$ cat config.mk
export PLATFORM = asap7
export DESIGN_NAME = line_clear_ctrl_flat
export DESIGN_NICKNAME = d
export VERILOG_FILES = /design/src/rtl/tetris_pkg.sv /design/src/rtl/line_clear_ctrl_if.sv /design/src/rtl/line_clear_ctrl_shifter.sv /design/src/rtl/line_clear_ctrl.sv /design/src/flat_wrapper.sv
export SDC_FILE = /design/constraint.sdc
export NUM_CORES = 1
export LEC_CHECK = 0
export BUFFER_PORTS_ARGS = -buffer_cell BUFx4_ASAP7_75t_R
export CAP_MARGIN = 40
export CORE_ASPECT_RATIO = 1.5
export CORE_MARGIN = 3
export CORE_UTILIZATION = 50
export CORNER = BC
export DETAILED_ROUTE_END_ITERATION = 8
export GPL_ROUTABILITY_DRIVEN = 0
export PLACE_DENSITY_LB_ADDON = 0.1
export SLEW_MARGIN = 25
export SYNTH_ARGS = -nofsm -noshare
export SYNTH_HDL_FRONTEND = slang
export SYNTH_SLANG_ARGS = --single-unit
$ cat constraint.sdc
# times in ps, capacitances in fF
create_clock -name clk -period 200 [get_ports clk]
set_clock_uncertainty 5 [all_clocks]
set_input_delay 50 -clock clk [delete_from_list [all_inputs] [get_ports clk]]
set_output_delay 50 -clock clk [all_outputs]
set_load 1 [all_outputs]
$ cat src/rtl/tetris_pkg.sv
// Shared grid geometry, controller state encoding and the full-row detector.
package tetris_pkg;

  localparam int NUM_ROWS  = 7;
  localparam int ROW_W     = 7;
  localparam int GRID_W    = NUM_ROWS * ROW_W;
  localparam int ROW_IDX_W = 3;

  typedef enum logic [1:0] {
    IDLE  = 2'd0,
    SCAN  = 2'd1,
    CLEAR = 2'd2,
    DONE  = 2'd3
  } state_t;

  // Bit r is set when every cell of row r is occupied.
  function automatic logic [NUM_ROWS-1:0] full_row_mask(input logic [GRID_W-1:0] grid);
    logic [NUM_ROWS-1:0] mask;
    for (int r = 0; r < NUM_ROWS; r++) begin
      mask[r] = &grid[ROW_W*r +: ROW_W];
    end
    return mask;
  endfunction

endpackage

$ cat src/rtl/line_clear_ctrl_if.sv
// Request/result bundle between the piece-lock logic and the line-clear controller.
interface line_clear_ctrl_if
  import tetris_pkg::*;
#(
  parameter int SCORE_W = 16
);

  logic                 start;
  logic [GRID_W-1:0]    grid_in;
  logic                 score_clr;
  logic                 busy;
  logic                 done;
  logic [GRID_W-1:0]    grid_out;
  logic [ROW_IDX_W-1:0] lines_cleared;
  logic [SCORE_W-1:0]   score;

  modport master (
    output start, grid_in, score_clr,
    input  busy, done, grid_out, lines_cleared, score
  );

  modport slave (
    input  start, grid_in, score_clr,
    output busy, done, grid_out, lines_cleared, score
  );

endinterface

$ cat src/rtl/line_clear_ctrl_shifter.sv
// Combinational row remover: drops the selected row, shifts rows above it down one, fills row 0 with zeros.
// Transparent (new_grid = fallen_pieces) when not enabled.
module line_clear_ctrl_shifter
  import tetris_pkg::*;
(
  input  logic [GRID_W-1:0]    fallen_pieces,
  input  logic [ROW_IDX_W-1:0] row,
  input  logic                 enabled,
  output logic [GRID_W-1:0]    new_grid
);

  always_comb begin
    new_grid = fallen_pieces;
    if (enabled) begin
      new_grid[0 +: ROW_W] = '0;
      for (int r = 1; r < NUM_ROWS; r++) begin
        if (r <= int'(row)) begin
          new_grid[ROW_W*r +: ROW_W] = fallen_pieces[ROW_W*(r-1) +: ROW_W];
        end
      end
    end
  end

endmodule

$ cat src/rtl/line_clear_ctrl.sv
// Clears every full row of a latched grid, one SCAN/CLEAR pair per row; done follows 2k+1 edges after start.
// Tracks rows removed per operation and a saturating running score.
module line_clear_ctrl
  import tetris_pkg::*;
#(
  parameter int SCORE_W = 16
)(
  input  logic             clk,
  input  logic             reset,
  line_clear_ctrl_if.slave bus
);

  state_t               state;
  logic [GRID_W-1:0]    grid_q;
  logic [ROW_IDX_W-1:0] count;
  logic [ROW_IDX_W-1:0] row_sel;
  logic                 busy_q;
  logic                 done_q;
  logic [GRID_W-1:0]    grid_out_q;
  logic [ROW_IDX_W-1:0] lines_q;
  logic [SCORE_W-1:0]   score_q;

  logic [NUM_ROWS-1:0]  full;
  logic [ROW_IDX_W-1:0] sel_next;
  logic [GRID_W-1:0]    new_grid;

  // Later (higher-index) rows win, so the bottom-most full row is removed first.
  always_comb begin
    full     = full_row_mask(grid_q);
    sel_next = '0;
    for (int r = 0; r < NUM_ROWS; r++) begin
      if (full[r]) sel_next = ROW_IDX_W'(r);
    end
  end

  line_clear_ctrl_shifter u_shifter (
    .fallen_pieces (grid_q),
    .row           (row_sel),
    .enabled       (state == CLEAR),
    .new_grid      (new_grid)
  );

  always_ff @(posedge clk) begin
    if (reset) begin
      state      <= IDLE;
      grid_q     <= '0;
      count      <= '0;
      row_sel    <= '0;
      busy_q     <= 1'b0;
      done_q     <= 1'b0;
      grid_out_q <= '0;
      lines_q    <= '0;
      score_q    <= '0;
    end else begin
      done_q <= 1'b0;
      case (state)
        IDLE: begin
          if (bus.start) begin
            grid_q <= bus.grid_in;
            count  <= '0;
            busy_q <= 1'b1;
            state  <= SCAN;
          end
        end
        SCAN: begin
          if (|full) begin
            row_sel <= sel_next;
            state   <= CLEAR;
          end else begin
            done_q     <= 1'b1;
            busy_q     <= 1'b0;
            grid_out_q <= grid_q;
            lines_q    <= count;
            state      <= DONE;
          end
        end
        CLEAR: begin
          grid_q <= new_grid;
          count  <= count + 1'b1;
          state  <= SCAN;
        end
        DONE:    state <= IDLE;
        default: state <= IDLE;
      endcase

      // A clear request beats the increment from a coincident CLEAR cycle.
      if (bus.score_clr) begin
        score_q <= '0;
      end else if (state == CLEAR && score_q != {SCORE_W{1'b1}}) begin
        score_q <= score_q + 1'b1;
      end
    end
  end

  assign bus.busy          = busy_q;
  assign bus.done          = done_q;
  assign bus.grid_out      = grid_out_q;
  assign bus.lines_cleared = lines_q;
  assign bus.score         = score_q;

endmodule

$ cat src/flat_wrapper.sv
// flat-port wrapper written by rule: the top's interface ports become plain ports
module line_clear_ctrl_flat import tetris_pkg::*;
#(
  parameter int SCORE_W = 16
)
  (clk, reset, bus_start, bus_grid_in, bus_score_clr, bus_busy, bus_done, bus_grid_out, bus_lines_cleared, bus_score);
  line_clear_ctrl_if #(.SCORE_W(SCORE_W)) bus_i ();
  input  logic clk;
  input  logic reset;
  input wire logic [$bits(bus_i.start)-1:0] bus_start;
  input wire logic [$bits(bus_i.grid_in)-1:0] bus_grid_in;
  input wire logic [$bits(bus_i.score_clr)-1:0] bus_score_clr;
  output wire logic [$bits(bus_i.busy)-1:0] bus_busy;
  output wire logic [$bits(bus_i.done)-1:0] bus_done;
  output wire logic [$bits(bus_i.grid_out)-1:0] bus_grid_out;
  output wire logic [$bits(bus_i.lines_cleared)-1:0] bus_lines_cleared;
  output wire logic [$bits(bus_i.score)-1:0] bus_score;
  assign bus_i.start = bus_start;
  assign bus_i.grid_in = bus_grid_in;
  assign bus_i.score_clr = bus_score_clr;
  assign bus_busy = bus_i.busy;
  assign bus_done = bus_i.done;
  assign bus_grid_out = bus_i.grid_out;
  assign bus_lines_cleared = bus_i.lines_cleared;
  assign bus_score = bus_i.score;
  line_clear_ctrl #(.SCORE_W(SCORE_W)) u_core (.clk(clk), .reset(reset), .bus(bus_i));
endmodule
==> results of run 1 <==
==> per-stage QoR <==
stage	setup TNS, ps	cell area (µm²)	setup slack (ps)	instances	utilization [%]
floorplan	-834	86.4	-27.3	647	-
global placement	-98.7	108	-14.6	937	64.9
detailed placement	-178	108	-16.6	937	64.9
CTS	-5.09	115	-2.82	976	69.3
global route	-191	117	-6.21	994	70.7
finish	-11.5	117	-2.20	994	70.7
==> flip-flops by register name (all words and copies together) (netlist names) <==
signal and count:
u_core.bus.grid_out 49, u_core.bus.busy 1, u_core.bus.done 1, u_core.count 3, u_core.state 2, u_core.grid_q 49, u_core.bus.score 16, u_core.row_sel 3
u_core.bus.lines_cleared 3
==> cells in the mapped netlist (2+ instances only) <==
master / n
AND2x2: 13
AND3x1: 9
AO21x1: 24
AO32x1: 8
AOI211x1: 22
AOI21x1: 5
BUFx2: 41
BUFx3: 3
BUFx6f: 2
DFFHQNx1: 127
INVx1: 85
NAND2x1: 103
NOR2x1: 30
OA211x2: 106
OA21x2: 4
OA22x2: 3
OAI21x1: 15
OR2x2: 7
OR3x1: 16
OR4x1: 11
OR5x1: 4
==> power groups by stage <==
stage,clock (µW),combinational (µW),sequential (µW)
3_3_place_gp,0,589,1150
2_1_floorplan,0,349,1180
4_1_cts,1280,605,1130
5_1_grt,1310,649,1130
6_report,1280,619,1120
3_5_place_dp,0,593,1150
==> worst max-delay path, delay by kind of cell, from the launching register on <==
kind | cells | cell delay [ps]
xor gates and xnor gates | 1 | 21
and+or+nand+nor | 4 | 131
DFF | 1 | 38
==> worst min path at each step <==
stage | startpoint | end | slack [ps] | cells past startpoint
after global routing | bus_grid_in[6] | u_core.grid_q[6] | 14 | 3
after floorplan | u_core.grid_q[20] | u_core.grid_q[20] | 39 | 1
final | bus_grid_in[6] | u_core.grid_q[6] | 17 | 3
after global placement | u_core.bus.score[13] | u_core.bus.score[13] | 45 | 2
after CTS | bus_grid_in[2] | u_core.grid_q[2] | 15 | 3
after detailed placement | u_core.count[1] | u_core.count[1] | 46 | 2
==> per-layer routing <==
| layer | global-route usage [%] | routed length [µm] |
|---|---|---|
| M4 | 3.55 | 220 |
| M2 | 11.9 | 698 |
| M3 | 14.1 | 1070 |
| M6 | 0 | 0 |
| M7 | 0 | 0 |
| M5 | 3.53 | 154 |
==> cell type report <==
type                    instances  area, µm²  area share (%)
repair buffers                245       25.0            21.4
well taps                     116       3.38            2.89
flip-flops and latches        127       37.1            31.7
clock inverters                 6      0.583           0.498
multi-input cells             389       41.4            35.3
inverters                      85       3.82            3.26
clock buffers                  26       5.82            4.97
==> kinds of logic (layout without fill, tap and decap cells) <==
kind of cell / count (synthesis) / after routing / synth area share [%]
AO/OA/AOI/OAI: 191 / 191 / 27.1
flip-flops: 127 / 127 / 43.4
AND/OR/NAND/NOR: 196 / 196 / 20.5
XOR/XNOR: 2 / 2 / 0.376
buffers and inverters: 131 / 362 / 8.52
==> what timing repair did <==
item | in CTS | in global routing
setup buffers | 7 | 17
gates resized for setup | 4 | 21
endpoints found under the setup margin | 22 | 73
cloned | 0 | 5
pin swaps | 4 | 17
==> impl_metrics.py, run 1 <==
metrics = {
    "run_status": {
        "status": "finished, violations left",
        "failed_checks": "negative setup slack",
    },
    "yosys": {
        "ys.flop_type": "DFFHQNx1",
        "synthArstFlopShare_pct": 0,
        "synth_cell_type_count": 30,
        "synth_nets": 700,
        "synth_top_area_share_pct": 43.4,
        "syn-instance-count": 647,
        "yosys_warnings": 1,
        "avgSynthCellArea_um2": 0.132,
        "ys_seq_elements": 127,
        "syn-cell-area_um2": 85.2,
        "yosys.area.top_type": "DFFHQNx1",
        "netlist_top_cells_area": "DFFHQNx1, OA211x2, NAND2x1",
        "synth_sequential_area_ratio_pct": 43.4,
    },
    "worst_setup_path": {
        "path_cells": "OR5x1, OR5x1, OR4x2, XNOR2x2, AND2x2",
        "worstSetupStartpointType": "flip-flop",
        "crit_path_end": "u_core.bus.score[12]",
        "cp_common_cell": "OR5x1",
        "worst_ep_required_time_ps": 250,
        "cp-end-kind": "flip-flop",
        "startpoint": "u_core.bus.score[4]",
        "crit_path_max_incr_delay_ps": 42,
        "crit_type": "flip-flop to flip-flop",
        "cp_max_fo": 3,
        "r2r-end": "u_core.bus.score[12]",
        "slowest_stage": "OR5x1",
        "reg2reg_from": "u_core.bus.score[4]",
        "critical_path_arrival_ps": 252,
        "reg2reg_slack_ps": -2,
        "reg2reg_depth": 5,
    },
    "layout": {
        "drive_above_1_share_pct": 49.9,
        "nNetsFinal": 918,
        "final_cell_mix": "DFFHQNx1, BUFx4, OA211x2",
        "final_common_cell": "DFFHQNx1",
        "area_delta_synth_final_pct": 37.4,
        "antenna_cells": 0,
        "nFillCells": 876,
    },
    "power": {
        "combPwrFrac_pct": 20.5,
        "p_int_uw": 2270,
        "power_uw": 3020,
        "clkPwrFrac_pct": 42.3,
        "switchingPower_uw": 752,
        "pwr-share-seq_pct": 37.2,
        "peakVddDrop_mv": 14.7,
        "switching_share_pct": 24.9,
        "p_per_area_nw_per_um2": 25800,
        "leakagePower_uw": 0.0820,
    },
    "clock_network": {
        "clock-root-buffer": "BUFx4",
        "clock_path_buffers": 2,
        "cts_hold_buf": 0,
        "cts_tree": "built",
        "clkSlewWorstSetupHoldPaths_ps": 12,
        "clock-sinks": 127,
        "insertion_delay_ps": 64,
        "htree_num_levels": 4,
        "cts_buffers": 17,
    },
    "sta": {
        "slew_viol_final": 0,
        "rsz0062_at_grt": "true",
        "fmaxAchievable_mhz": 4950,
        "slew_headroom_pct": 77.2,
        "hold_violations": 0,
        "finalCritPeriodShare_pct": 101,
        "tightestPinTransition_ps": 72.9,
        "fin_ws_ps": -2.20,
        "hold_ws_ps": 17.0,
        "finalSetupViolCount": 12,
        "period_minus_slack_ps": 202,
    },
    "floorplanning": {
        "pin_count": 123,
        "die_w_um": 16.7,
        "initial_core_util_pct": 51.4,
        "dieArea_um2": 366,
        "die_y_um": 22.0,
        "core_um2": 166,
        "rows": 58,
    },
    "route": {
        "route.vias.total": 6643,
        "first_pass_iters": 4,
        "drt_iter0_drc": 139,
        "drc": 0,
        "avgViaCountPerCell": 6.68,
        "avgRoutedWirePerCell_um": 2.15,
        "drt_wl_total_mm": 2.14,
        "final_antenna_net_count": 0,
    },
    "placed_design": {
        "dp_hpwl_mm": 1.65,
        "port_buffers": 122,
    },
    "flow_run": {
        "maxCapViolations": 0,
    },
    "grt": {
        "track_usage_pct": 6.79,
        "grt_pass1_vias": 6482,
        "gr-total-overflow": 0,
        "grt_pass1_wl_mm": 3.22,
        "grt_max_degree": 62,
    },
    "min_path": {
        "worstHoldPathType": "primary input to flip-flop",
    },
}
Note: power is estimated with default switching activity, not from simulation.
==> inputs of run 2 (changes only) <==
--- a/config.mk
+++ b/config.mk
@@ -8,13 +8,12 @@
 export BUFFER_PORTS_ARGS = -buffer_cell BUFx4_ASAP7_75t_R
 export CAP_MARGIN = 40
 export CORE_ASPECT_RATIO = 1.5
-export CORE_MARGIN = 3
 export CORE_UTILIZATION = 50
 export CORNER = BC
 export DETAILED_ROUTE_END_ITERATION = 8
 export GPL_ROUTABILITY_DRIVEN = 0
 export PLACE_DENSITY_LB_ADDON = 0.1
-export SLEW_MARGIN = 25
+export SLEW_MARGIN = 0
 export SYNTH_ARGS = -nofsm -noshare
 export SYNTH_HDL_FRONTEND = slang
 export SYNTH_SLANG_ARGS = --single-unit
==> impl_metrics.py, run 2 (same netlist as run 1, synthesis figures left out) <==
metrics = {
    "run_status": {
        "status": "finished, violations left",
        "failed_checks": "negative setup slack",
    },
    "floorplanning": {
        "die_y_um": 18.0,
        "die_w_um": 12.7,
        "pin_count": 123,
        "dieArea_um2": 228,
        "rows": 58,
        "initial_core_util_pct": 51.4,
        "core_um2": 166,
    },
    "worst_setup_path": {
        "cp.buffers_inverters": 0,
        "worst_ep_required_time_ps": 247,
        "startpoint": "u_core.bus.score[4]",
        "cp_common_cell": "OR5x1",
        "crit_path_end": "u_core.bus.score[12]",
        "crit_path_max_incr_delay_ps": 42,
        "critical_path_arrival_ps": 251,
        "slowest_stage": "OR5x1",
        "cp_max_fo": 3,
        "worstSetupStartpointType": "flip-flop",
        "path_cells": "OR5x1, OR5x1, OR4x2, XNOR2x2, AND2x2",
        "cp.depth": 5,
        "reg2reg_slack_ps": -4,
        "reg2reg_from": "u_core.bus.score[4]",
        "crit_type": "flip-flop to flip-flop",
        "cp-end-kind": "flip-flop",
        "cp_top_family": "simple AND/OR/NAND/NOR gates",
        "reg2reg_depth": 5,
        "r2r-end": "u_core.bus.score[12]",
    },
    "placed_design": {
        "port_buffers": 122,
        "dp.cells": 935,
        "dp_hpwl_mm": 1.41,
    },
    "sta": {
        "fmaxAchievable_mhz": 4900,
        "fin_ws_ps": -3.88,
        "slew_headroom_pct": 75.9,
        "rsz0062_at_grt": "true",
        "hold_ws_ps": 15.6,
        "finalSetupViolCount": 4,
        "setup-tns-final_ps": -7.88,
        "finalCritPeriodShare_pct": 102,
        "slew_viol_final": 0,
        "hold_violations": 0,
        "tightestPinTransition_ps": 77.1,
        "period_minus_slack_ps": 204,
    },
    "route": {
        "avgViaCountPerCell": 6.81,
        "drt_wl_total_mm": 1.94,
        "final_antenna_net_count": 0,
        "avgRoutedWirePerCell_um": 1.96,
        "first_pass_iters": 4,
        "drc": 0,
        "route.vias.total": 6748,
        "drt_iter0_drc": 174,
    },
    "layout": {
        "drive_above_1_share_pct": 49.6,
        "final_cell_mix": "BUFx4, DFFHQNx1, OA211x2",
        "fin_util_pct": 70.7,
        "nNetsFinal": 916,
        "antenna_cells": 0,
        "final_common_cell": "BUFx4",
        "instances_no_fill": 991,
        "area_delta_synth_final_pct": 37.5,
    },
    "clock_network": {
        "clock_path_buffers": 2,
        "cts_tree": "built",
        "clock-sinks": 127,
        "clkSlewWorstSetupHoldPaths_ps": 13,
        "clock-root-buffer": "BUFx4",
        "htree_num_levels": 4,
        "insertion_delay_ps": 62,
        "cts_buffers": 17,
        "cts_hold_buf": 0,
    },
    "power": {
        "p_per_area_nw_per_um2": 26000,
        "peakVddDrop_mv": 13.8,
        "leakagePower_uw": 0.0818,
    },
    "grt": {
        "grt_use_m4_pct": 2.82,
        "grt_pass1_wl_mm": 3.05,
        "grt_use_m3_pct": 22.3,
        "grt_util_m2_pct": 20.8,
        "grt_max_degree": 38,
        "track_usage_pct": 10.2,
        "gr-total-overflow": 0,
        "grt-busiest-layer": "M3",
        "grt_pass1_vias": 6523,
    },
    "flow_run": {
        "maxCapViolations": 0,
    },
    "min_path": {
        "worstHoldPathType": "primary input to flip-flop",
    },
}
-- run 2: cell count changes in the layout (fill, tap and decap cells not counted) --
cell and change:
INVx2 -3, NAND2x1 -1, INVx6 -2, NOR2x2 +1
BUFx3 -2, NOR2x1 -1, NAND2x2 +1, BUFx4 +5
BUFx12 +2, BUFx4f -7, INVx5 -1, INVx1 +3
BUFx12f +1, BUFx2 +1
-- run 2: worst min-delay path: stages --
cell and delay [ps]:
BUFx4 15, AO32x1 16, AND2x2 13
-- run 2: where the power goes --
part,internal (µW),switching [µW]
clock,882,414
sequential,1090,36.6
combinational,343,283
total,2310,734
-- run 2: area by class of cell --
cell class / count / area, µm²
inverter: 85 / 3.78
clock inverter: 3 / 0.248
tap: 116 / 3.38
multi-input combinational: 389 / 41.5
sequential: 127 / 37.1
clock buffer: 28 / 6.20
fill: 883 / 48.6
timing repair buffer: 243 / 25.0
-- run 2: what timing repair did --
action | CTS | global route
cloned | 1 | 9
resized for setup | 9 | 29
pin swaps | 3 | 19
endpoints found under the setup margin | 33 | 65
setup buffers | 6 | 12
-- run 2: how the worst min path moves through the flow --
stage,from,endpoint,slack (ps),cells past startpoint
6_report,bus_grid_in[3],u_core.grid_q[3],16,3
5_1_grt,bus_grid_in[2],u_core.grid_q[2],14,3
4_1_cts,reset,u_core.state[1],16,3
3_5_place_dp,u_core.bus.score[13],u_core.bus.score[13],45,2
3_3_place_gp,u_core.bus.score[13],u_core.bus.score[13],45,2
2_1_floorplan,u_core.grid_q[20],u_core.grid_q[20],39,1
-- run 2: metal layers --
layer	part of all wire (%)	wire length [µm]	vias up
M4	6.6	128	83
M3	54	1050	366
M1	-	-	2659
M6	0	0	0
M5	3.9	75	0
M2	35	686	3640
M7	0	0	-
-- run 2: metrics by stage --
step | power (µW) | setup WS (ps) | area [µm²]
after floorplan | 1530 | -27.3 | 86.4
after global placement | 1730 | -14.5 | 107
after detailed placement | 1730 | -16.9 | 107
after CTS | 3020 | -2.67 | 115
after global routing | 3110 | -6.89 | 117
final | 3050 | -3.88 | 117
